==> config.mk <==
export PLATFORM = ihp-sg13g2
export DESIGN_NAME = seg7_scan_driver
export DESIGN_NICKNAME = d
export VERILOG_FILES = /design/src/rtl/seg7_pkg.sv /design/src/rtl/bcd_to_seg7.sv /design/src/rtl/seg7_scan_driver.sv
export SDC_FILE = /design/constraint.sdc
export NUM_CORES = 1
export LEC_CHECK = 0
export ABC_CLOCK_PERIOD_IN_PS = 2500
export BUFFER_PORTS_ARGS = -buffer_cell sg13g2_buf_2
export CORE_AREA = 30 30 109 112
export DETAILED_ROUTE_END_ITERATION = 10
export DIE_AREA = 0 0 139 142
export PLACE_DENSITY = 0.91
export SETUP_SLACK_MARGIN = 0.05
export SLEW_MARGIN = 15
export SYNTH_ARGS = -nofsm -noshare
export SYNTH_HDL_FRONTEND = slang
export SYNTH_HIERARCHICAL = 1
export SYNTH_SLANG_ARGS = --single-unit
==> constraint.sdc <==
create_clock -name clk -period 2.5 [get_ports clk]
set_input_delay 0.5 -clock clk [delete_from_list [all_inputs] [get_ports clk]]
set_output_delay 0.5 -clock clk [all_outputs]
set_load 0.005 [all_outputs]
==> src/rtl/seg7_pkg.sv <==
// Shared types and active-high segment patterns for the two-digit scan driver.
// Bit order is seg[0]=a .. seg[6]=g.
package seg7_pkg;

  typedef enum logic [1:0] {
    IDLE  = 2'd0,
    DIG_U = 2'd1,
    DIG_T = 2'd2
  } state_e;

  localparam logic [6:0] SEG_0    = 7'h3F;
  localparam logic [6:0] SEG_1    = 7'h06;
  localparam logic [6:0] SEG_2    = 7'h5B;
  localparam logic [6:0] SEG_3    = 7'h4F;
  localparam logic [6:0] SEG_4    = 7'h66;
  localparam logic [6:0] SEG_5    = 7'h6D;
  localparam logic [6:0] SEG_6    = 7'h7D;
  localparam logic [6:0] SEG_7    = 7'h07;
  localparam logic [6:0] SEG_8    = 7'h7F;
  localparam logic [6:0] SEG_9    = 7'h6F;
  localparam logic [6:0] SEG_DASH = 7'h40;

endpackage

==> src/rtl/bcd_to_seg7.sv <==
// Combinational BCD to active-high 7-segment decoder; non-BCD codes show a dash.
module bcd_to_seg7
  import seg7_pkg::*;
(
  input  logic [3:0] bcd_i,
  output logic [6:0] seg_o
);

  always_comb begin
    seg_o = SEG_DASH;
    case (bcd_i)
      4'd0:    seg_o = SEG_0;
      4'd1:    seg_o = SEG_1;
      4'd2:    seg_o = SEG_2;
      4'd3:    seg_o = SEG_3;
      4'd4:    seg_o = SEG_4;
      4'd5:    seg_o = SEG_5;
      4'd6:    seg_o = SEG_6;
      4'd7:    seg_o = SEG_7;
      4'd8:    seg_o = SEG_8;
      4'd9:    seg_o = SEG_9;
      default: seg_o = SEG_DASH;
    endcase
  end

endmodule

==> src/rtl/seg7_scan_driver.sv <==
// Two-digit multiplexed 7-segment driver: time-slices units/tens with a dead-time
// cycle per slot and strobes frame_pulse once per completed units+tens scan.
module seg7_scan_driver
  import seg7_pkg::*;
#(
  parameter int unsigned CLK_DIV    = 50000,
  parameter bit          ACTIVE_LOW = 1'b1,
  parameter bit          BLANK_LZ   = 1'b1
) (
  input  logic       clk,
  input  logic       rst_n,
  input  logic       en,
  input  logic [3:0] units,
  input  logic [3:0] tens,
  output logic [6:0] seg,
  output logic [1:0] an,
  output logic       frame_pulse
);

  localparam int unsigned   PW      = $clog2(CLK_DIV);
  localparam logic [PW-1:0] PMAX    = PW'(CLK_DIV - 1);
  localparam logic [6:0]    SEG_OFF = ACTIVE_LOW ? 7'h7F : 7'h00;
  localparam logic [1:0]    AN_OFF  = ACTIVE_LOW ? 2'b11 : 2'b00;

  state_e          state_q, state_d;
  logic [PW-1:0]   presc_q, presc_d;
  logic [3:0]      sh_units_q, sh_tens_q;
  logic            tick, capture, blank_t;
  logic [3:0]      dec_sel;
  logic [6:0]      dec_seg;
  logic [6:0]      seg_act;
  logic [1:0]      an_act;
  logic            frame_d;
  logic [6:0]      seg_q;
  logic [1:0]      an_q;
  logic            frame_q;

  always_comb begin
    tick = (state_q != IDLE) && (presc_q == PMAX);

    state_d = state_q;
    if (!en) begin
      state_d = IDLE;
    end else begin
      case (state_q)
        IDLE:    state_d = DIG_U;
        DIG_U:   if (tick) state_d = DIG_T;
        DIG_T:   if (tick) state_d = DIG_U;
        default: state_d = IDLE;
      endcase
    end

    // Every slot starts at prescaler 0 so the dead-time cycle lines up with it.
    if ((state_q == IDLE) || (state_d != state_q) || (presc_q == PMAX))
      presc_d = '0;
    else
      presc_d = presc_q + 1'b1;

    capture = (state_d == DIG_U) && (state_q != DIG_U);
    frame_d = (state_q == DIG_T) && (state_d == DIG_U);
  end

  assign dec_sel = (state_q == DIG_T) ? sh_tens_q : sh_units_q;

  bcd_to_seg7 u_dec (
    .bcd_i (dec_sel),
    .seg_o (dec_seg)
  );

  always_comb begin
    blank_t = BLANK_LZ && (sh_tens_q == 4'd0);
    seg_act = 7'h00;
    an_act  = 2'b00;
    case (state_q)
      DIG_U: begin
        seg_act = dec_seg;
        an_act  = (presc_q == '0) ? 2'b00 : 2'b01;
      end
      DIG_T: begin
        if (!blank_t) begin
          seg_act = dec_seg;
          an_act  = (presc_q == '0) ? 2'b00 : 2'b10;
        end
      end
      default: begin
        seg_act = 7'h00;
        an_act  = 2'b00;
      end
    endcase
  end

  always_ff @(posedge clk or negedge rst_n) begin
    if (!rst_n) begin
      state_q    <= IDLE;
      presc_q    <= '0;
      sh_units_q <= 4'd0;
      sh_tens_q  <= 4'd0;
      seg_q      <= SEG_OFF;
      an_q       <= AN_OFF;
      frame_q    <= 1'b0;
    end else begin
      state_q <= state_d;
      presc_q <= presc_d;
      if (capture) begin
        sh_units_q <= units;
        sh_tens_q  <= tens;
      end
      // Polarity is applied only here; everything upstream is active-high.
      seg_q   <= ACTIVE_LOW ? ~seg_act : seg_act;
      an_q    <= ACTIVE_LOW ? ~an_act  : an_act;
      frame_q <= frame_d;
    end
  end

  assign seg         = seg_q;
  assign an          = an_q;
  assign frame_pulse = frame_q;

endmodule

==> results of run 1 <==
[tightest hold or removal path, stage by stage (launching register included)]
cell	delay, ns
dfrbpq_1	0.20
xnor2_1	0.10
nor2_2	0.03
[power by group]
group          switching (mW)  internal, mW
Clock                   0.131         0.137
Sequential             0.0138         0.818
Combinational          0.0564        0.0510
[through the flow]
stage / instances / setup WS, ns
finish: 271 / 0.691
global route: 271 / 0.530
CTS: 271 / 0.710
detailed placement: 258 / 0.744
global placement: 258 / 0.794
floorplan: 232 / 1.34
[cell usage in the layout, fill, tap and decap left out, types with 10 or more instances in the layout]
cell type,netlist,layout
inv_1,21,25
nor2_1,15,15
nand3_1,16,16
and2_1,18,18
nand2_1,13,13
nor3_1,14,14
nor2_2,10,10
buf_2,3,20
dfrbpq_1,36,36
buf_1,6,19
xnor2_1,10,10
[layout make-up]
class / instances / share of cell area (%)
clock buffer: 9 / 3.21
clock inverter: 4 / 0.536
inverter: 21 / 2.81
multi-input combinational: 162 / 42.2
sequential: 36 / 43.4
timing repair buffer: 39 / 7.86
[how the worst max path moves through the flow]
| stage | to | slack, ns |
|---|---|---|
| 2_1_floorplan | sh_tens_q[0] | 1.34 |
| 3_3_place_gp | presc_q[4] | 0.79 |
| 3_5_place_dp | presc_q[15] | 0.74 |
| 4_1_cts | presc_q[4] | 0.71 |
| 5_1_grt | presc_q[15] | 0.53 |
| 6_report | presc_q[4] | 0.69 |
[cells by family (layout without fill, tap and decap cells)]
kind of cell / Yosys count / in the layout / share of synthesized area [%]
muxes: 4 / 4 / 1.94
buffers and inverters: 34 / 73 / 7.21
and+or+nand+nor: 120 / 120 / 30.8
AOI/OAI and AO/OA: 23 / 23 / 7.21
xor gates and xnor gates: 15 / 15 / 5.81
DFF: 36 / 36 / 47.0
[sequential cells by signal (all words and copies together), names as in the netlist]
name         count
presc_q         16
seg              7
sh_tens_q        4
sh_units_q       4
an               2
state_q          2
frame_pulse      1
[per-layer routing]
| layer | vias up | GRT usage (%) | wire, um |
|---|---|---|---|
| Metal1 | 905 | - | - |
| Metal3 | 71 | 6.63 | 2580 |
| Metal4 | 0 | 0 | 305 |
| Metal2 | 733 | 12.6 | 3470 |
| Metal5 | - | 0 | 0 |
==> impl_metrics.ini, run 1 <==
[outcome]
run_status = finished, final reports clean

[detailed_routing]
drt-total-wl_mm = 6.35
wl_per_cell_um = 23.4
via_per_inst = 6.31
drt_pass1_iterations = 4
via_count = 1709
remaining_drc_errors = 0
drt_iter0_drc = 169
drtAntennaViolNets = 0

[logic_synthesis]
synth_cell_types = 30
yosys-top-cells-area = dfrbpq_1 (47%), and2_1 (4.4%), nand3_1 (3.9%)
synthCells = 232
yosysTopAreaCellShare_pct = 47.0
yosysWarnings = 4
post-synth-top-count-cell = dfrbpq_1
syn_nets = 243
yosysTopAreaCell = dfrbpq_1
netlist_area_sq_um = 3750
avgSynthCellArea_sq_um = 16.2
ys_seq_area_share_pct = 47.0
synth_commonest_cells = dfrbpq_1 (36), inv_1 (21), and2_1 (18), nand3_1 (16), nor2_1 (15)
yosys_most_used_dff = dfrbpq_1
ys_seq_elements = 36

[min_path]
min_from = presc_q[10]
hold_depth = 2
holdPathEnd = presc_q[10]
min_path_type = reg -> reg

[floorplan]
dieArea_sq_um = 19700
die_h_um = 142
start_util_pct = 60.0
coreArea_sq_um = 6250
num_io_pins = 21
die_w_um = 139
tapCellCount = 0
rows = 21

[sta]
slew_headroom_pct = 77.9
fin_tns_setup_ns = 0
fmax_mhz = 553
final_hold_viol_count = 0
finalSetupViolations = 0
drv_fanout = 0
period_share_pct = 72.4
slew_viol_final = 0
rsz0062_at_grt = no
fin_crit_ns = 1.81
max_slew.worst_pin.slew_ns = 0.555
holdWs_ns = 0.361
skew_ns = 0.00902

[worst_setup_path]
critPathTopFamily = simple AND/OR/NAND/NOR gates
critPathCaptureType = flop
r2r_end = presc_q[4]
worstPathRequired_ns = 2.60
path_class = reg -> reg
path_max_fanout = 8
timing.rr.start = presc_q[0]
startpoint = presc_q[0]
worstPathCellList = and4_2 > nand3_1 > o21ai_1 > buf_1 > nor2_1
critPathBufInv = 1
cp.depth = 5
worst_path_largest_cell_delay_ns = 0.55
crit_slowest_cell = o21ai_1
cp.arrival_ns = 1.90
rrSetupSlack_ns = 0.69
reg2reg_depth = 5
setup.worst_path.start_class = flop

[cells_and_area]
drive_gt1_share_pct = 15.9
multi_input_area_sq_um = 1710
post-route-util_pct = 65.0
fin_area_sq_um = 4060
final_nets = 280
nFillCells = 314
seq_area_sq_um = 1760
syn2layout_area_growth_pct = 8.42
num_antenna_cells = 0

[global_routing]
antenna_found_initial = 0
grt_pass1_wl_mm = 10.3
overflow = 0
grt_max_degree = 9
grt_use_total_pct = 4.61
first_global_vias = 1657

[clocking]
clock_latency_ns = 0.22
cts_tree = done
cts_buffers = 9
cts_resized = 0
cts_max_level = 3
hold_buffers = 0
clkSinkCount = 36
clk_pin_slew_ns = 0.04
post-cts-setup-buffer-count = 0
clockBufferDepth = 2
cts-root-buf = buf_4

[power_and_ir_drop]
powerDensity_nw_per_um2 = 297
p_leak_nw = 155
power.total_mw = 1.21
max-vdd-ir-drop_v = 0.00177

[place]
io_buffers = 20
hpwlAfterDp_mm = 4.59
gp_congestion = 0.490
postPlaceCellArea_sq_um = 3910

[job]
maxCapViolations = 0
No activity file was read; power rests on OpenSTA's default activity.
==> run 2: changes to the inputs <==
ABC_CLOCK_PERIOD_IN_PS = 1830   (was 2500)
CORE_AREA = 30 30 111 114   (was 30 30 109 112)
DIE_AREA = 0 0 141 144   (was 0 0 139 142)
PLACE_DENSITY = 0.87   (was 0.91)
clock period = 1.83 ns   (was 2.5 ns; I/O delays follow)
==> run 2 against run 1 <==
Compared with the run above: final area increased by 0.18%; final cell count increased by 0.37%; count of clock-buffer cells in the layout unchanged; combinational power increased by 35%; core utilization decreased by 4.3 points; die area increased by 2.9%; non-clock buffer count increased by 1; global-route usage decreased by 0.49 points; largest power group unchanged; highest routed layer unchanged.
==> impl_metrics.ini, run 2 (synthesized netlist as in run 1, its figures left out) <==
[sta]
fmax_mhz = 724
holdWs_ns = 0.353
max_slew.worst_pin.slew_ns = 0.367
finalSetupViolations = 0
slew_headroom_pct = 85.4
slew_viol_final = 0
skew_ns = 0.00877
drv_fanout = 0
fin_tns_setup_ns = 0
rsz0062_at_grt = no
final_hold_viol_count = 0
fin_crit_ns = 1.38
period_share_pct = 75.4

[worst_setup_path]
critPathBufInv = 1
reg2reg_depth = 5
worst_path_largest_cell_delay_ns = 0.29
setup.worst_path.start_class = flop
worstPathCellList = and4_2 > nand3_1 > o21ai_1 > buf_1 > nor2_1
worstPathRequired_ns = 1.93
path_max_fanout = 8
critPathCaptureType = flop
crit_slowest_cell = o21ai_1
cp.depth = 5
endpoint = presc_q[15]
cp.arrival_ns = 1.48
startpoint = presc_q[0]
r2r_end = presc_q[15]
timing.rr.start = presc_q[0]
critPathTopFamily = simple AND/OR/NAND/NOR gates
path_class = reg -> reg
rrSetupSlack_ns = 0.45

[job]
maxCapViolations = 0

[clocking]
cts_resized = 0
cts_buffers = 9
clk_pin_slew_ns = 0.04
cts_tree = done
hold_buffers = 0
cts-root-buf = buf_4
post-cts-setup-buffer-count = 0
clkSinkCount = 36
clock_latency_ns = 0.22
clockBufferDepth = 2
cts_max_level = 3

[global_routing]
grt_use_total_pct = 4.12
grt_pass1_wl_mm = 9.66
grt_max_degree = 9
first_global_vias = 1626
antenna_found_initial = 0
overflow = 0

[power_and_ir_drop]
powerDensity_nw_per_um2 = 405
max-vdd-ir-drop_v = 0.00239
p_leak_nw = 182
power.total_mw = 1.65

[detailed_routing]
drt_iter0_drc = 143
metal3WireLength_mm = 2.40
remaining_drc_errors = 0
drt_pass1_iterations = 4
via_per_inst = 6.07
wl_metal2_mm = 3.22
drtAntennaViolNets = 0
via_count = 1651
drt-total-wl_mm = 5.83
wl_metal4_um = 206
wl_per_cell_um = 21.4

[floorplan]
tapCellCount = 0
coreArea_sq_um = 6710
die_h_um = 144
rows = 22
start_util_pct = 55.9
num_io_pins = 21
dieArea_sq_um = 20300
die_w_um = 141

[cells_and_area]
final_cell_mix = dfrbpq_1 (36), inv_1 (25), buf_2 (20), buf_1 (20), and2_1 (18)
num_antenna_cells = 0
drive_gt1_share_pct = 15.8
top_register = presc_q
fin_area_sq_um = 4070
final_nets = 281
syn2layout_area_growth_pct = 8.62
mostFrequentLayoutCell = dfrbpq_1
largest_reg_flops = 16

[min_path]
min_path_type = reg -> reg
hold_depth = 1

[place]
io_buffers = 20
postPlaceCellArea_sq_um = 3920
hpwlAfterDp_mm = 4.50
gp_congestion = 0.472

[outcome]
run_status = finished, final reports clean
## run 2: routing by layer
metal | GRT usage, % | share of wire (%) | vias to the layer above
Metal5 | 0 | 0 | -
Metal4 | 0.130 | 3.5 | 0
Metal3 | 6.27 | 41 | 40
Metal2 | 10.5 | 55 | 706
Metal1 | - | - | 905
## run 2: worst reg2reg max path, stage by stage, from the launching register on
cell and delay (ns):
dfrbpq_1 0.25, and4_2 0.24, nand3_1 0.12, o21ai_1 0.29, buf_1 0.28, nor2_1 0.08
## run 2: cell type report
type | count | area [sq um]
Inverter | 21 | 114
Sequential cell | 36 | 1760
Clock inverter | 4 | 21.8
Timing Repair Buffer | 40 | 327
Fill cell | 360 | 2630
Clock buffer | 9 | 131
Multi-Input combinational cell | 162 | 1710
## run 2: worst min path at each step
stage | from | end
after floorplan | presc_q[0] | presc_q[0]
after global placement | presc_q[0] | presc_q[0]
after detailed placement | presc_q[0] | presc_q[0]
after CTS | presc_q[0] | presc_q[0]
after global routing | rst_n | an[0]
final | presc_q[0] | presc_q[0]
## run 2: report_power, final
part	internal, mW	switching [mW]
clock	0.186	0.178
sequential	1.12	0.0205
combinational	0.0696	0.0748
total	1.37	0.273
## run 2: metrics by stage
| step | setup WS [ns] | cells | utilization, % |
|---|---|---|---|
| 3_5_place_dp | 0.478 | 259 | 58.4 |
| 4_1_cts | 0.461 | 272 | 60.7 |
| 2_1_floorplan | 0.712 | 232 | - |
| 6_report | 0.449 | 272 | 60.7 |
| 5_1_grt | 0.357 | 272 | 60.7 |
| 3_3_place_gp | 0.537 | 259 | 58.4 |
==> run 3: changes to the inputs <==
ABC_CLOCK_PERIOD_IN_PS = 1400   (was 1830)
clock period = 1.4 ns   (was 1.83 ns; I/O delays follow)
==> run 3 against run 2 <==
Compared with the run above: sequential share of layout area is 0.77 points lower; count of clock-buffer cells in the layout stayed put; flip-flop and latch count did not move; die area is the same; critical endpoint is now sh_tens_q[1]; highest routed layer unchanged.
==> impl_metrics.ini, run 3 (synthesized netlist as in run 1, its figures left out) <==
[outcome]
run_status = finished, final reports clean

[worst_setup_path]
crit_slowest_cell = dfrbpq_1
worstPathRequired_ns = 1.48
cp.arrival_ns = 1.33
critPathBufInv = 2
path_max_fanout = 8
worst_path_largest_cell_delay_ns = 0.22
setup.worst_path.start_class = flop
worstPathCellList = nor4_1 > nand2_1 > buf_4 > buf_1 > a221oi_1 > nand3_1
critPathTopFamily = simple AND/OR/NAND/NOR gates
critPathCaptureType = flop
path_class = reg -> reg

[detailed_routing]
remaining_drc_errors = 0
wl_metal2_mm = 3.31
via_per_inst = 5.95
via_count = 1672
drtAntennaViolNets = 0
drt_pass1_iterations = 4
drt-total-wl_mm = 5.87
metal3WireLength_mm = 2.44
drt_iter0_drc = 168
wl_metal4_um = 123
wl_per_cell_um = 20.9

[floorplan]
die_w_um = 141
tapCellCount = 0
start_util_pct = 55.9
dieArea_sq_um = 20300
coreArea_sq_um = 6710
die_h_um = 144
rows = 22
num_io_pins = 21

[sta]
period_share_pct = 89.0
fin_tns_setup_ns = 0
max_slew.worst_pin.slew_ns = 0.270
drv_fanout = 0
holdWs_ns = 0.292
fmax_mhz = 802
final_hold_viol_count = 0
slew_viol_final = 0
skew_ns = 0.00566
fin_crit_ns = 1.25
slew_headroom_pct = 89.2
finalSetupViolations = 0
rsz0062_at_grt = no

[clocking]
clock_latency_ns = 0.22
cts_tree = done
clockBufferDepth = 2
cts_buffers = 9
hold_buffers = 0
cts-root-buf = buf_4
post-cts-setup-buffer-count = 0
clk_pin_slew_ns = 0.04
clkSinkCount = 36
cts_max_level = 3

[cells_and_area]
top_register = presc_q
final_cell_mix = dfrbpq_1 (35), buf_1 (26), inv_1 (25), buf_2 (22), and2_1 (18)
final_nets = 290
drive_gt1_share_pct = 16.7
largest_reg_flops = 16
nFillCells = 359
mostFrequentLayoutCell = dfrbpq_1
num_antenna_cells = 0
syn2layout_area_growth_pct = 10.7
fin_cells = 281

[power_and_ir_drop]
pwr-share-clk_pct = 22.0
pwr-share-seq_pct = 69.0
p_leak_nw = 178
power_frac_comb_pct = 9.0
switchingPower_mw = 0.357
max-vdd-ir-drop_v = 0.00395
powerDensity_nw_per_um2 = 520
switching_share_pct = 16.5
p_int_mw = 1.80

[global_routing]
antenna_found_initial = 0
grt_use_total_pct = 4.18
overflow = 0
grt_pass1_wl_mm = 9.81
grt_max_degree = 9
first_global_vias = 1665

[job]
maxCapViolations = 0

[place]
place_inst = 268
io_buffers = 20
gp_congestion = 0.473
hpwlAfterDp_mm = 4.56

[min_path]
min_path_type = in -> async
-- run 3: metal layers --
metal / global-route usage (%) / part of all wire (%)
Metal3: 6.01 / 42
Metal2: 11.1 / 56
Metal4: 0.109 / 2.1
Metal5: 0 / 0
-- run 3: area by class of cell --
cell class | instances | area, sq um | area share, %
clock buffers | 9 | 131 | 3.15
clock inverters | 4 | 21.8 | 0.525
inverters | 21 | 114 | 2.75
multi-input cells | 162 | 1710 | 41.3
flip-flops and latches | 36 | 1770 | 42.5
repair buffers | 49 | 403 | 9.71
-- run 3: repair_timing --
action | CTS | global route
resized for setup | 0 | 3
setup endpoints to repair | 0 | 6
endpoints found under the hold margin | 0 | 0
-- run 3: final timing paths --
kind / from / endpoint / slack (ns) / depth (start not counted)
worst min-delay path: rst_n / sh_units_q[2] / 0.29 / 1
min in group clk: presc_q[0] / presc_q[0] / 0.32 / 1
worst min register to register: presc_q[0] / presc_q[0] / 0.32 / 1
worst max-delay path: presc_q[11] / sh_tens_q[1] / 0.15 / 6
max in group asynchronous: rst_n / presc_q[12] / 0.80 / 2
worst max register to register: presc_q[11] / sh_tens_q[1] / 0.15 / 6
-- run 3: power by group through the flow --
stage          Sequential, mW  Clock, mW  Combinational [mW]
2_1_floorplan            1.49          0               0.126
3_3_place_gp             1.50          0               0.188
3_5_place_dp             1.50          0               0.197
4_1_cts                  1.49      0.487               0.198
5_1_grt                  1.49      0.528               0.222
6_report                 1.49      0.474               0.194
-- run 3: metrics by stage --
stage          utilization (%)  setup slack, ns  power, mW  cell area (sq um)
2_1_floorplan                -            0.282       1.62               3750
3_3_place_gp              59.5            0.218       1.69               3990
3_5_place_dp              59.5            0.116       1.70               3990
4_1_cts                   61.8           0.0872       2.17               4140
5_1_grt                   61.9           0.0653       2.24               4150
6_report                  61.9            0.154       2.16               4150
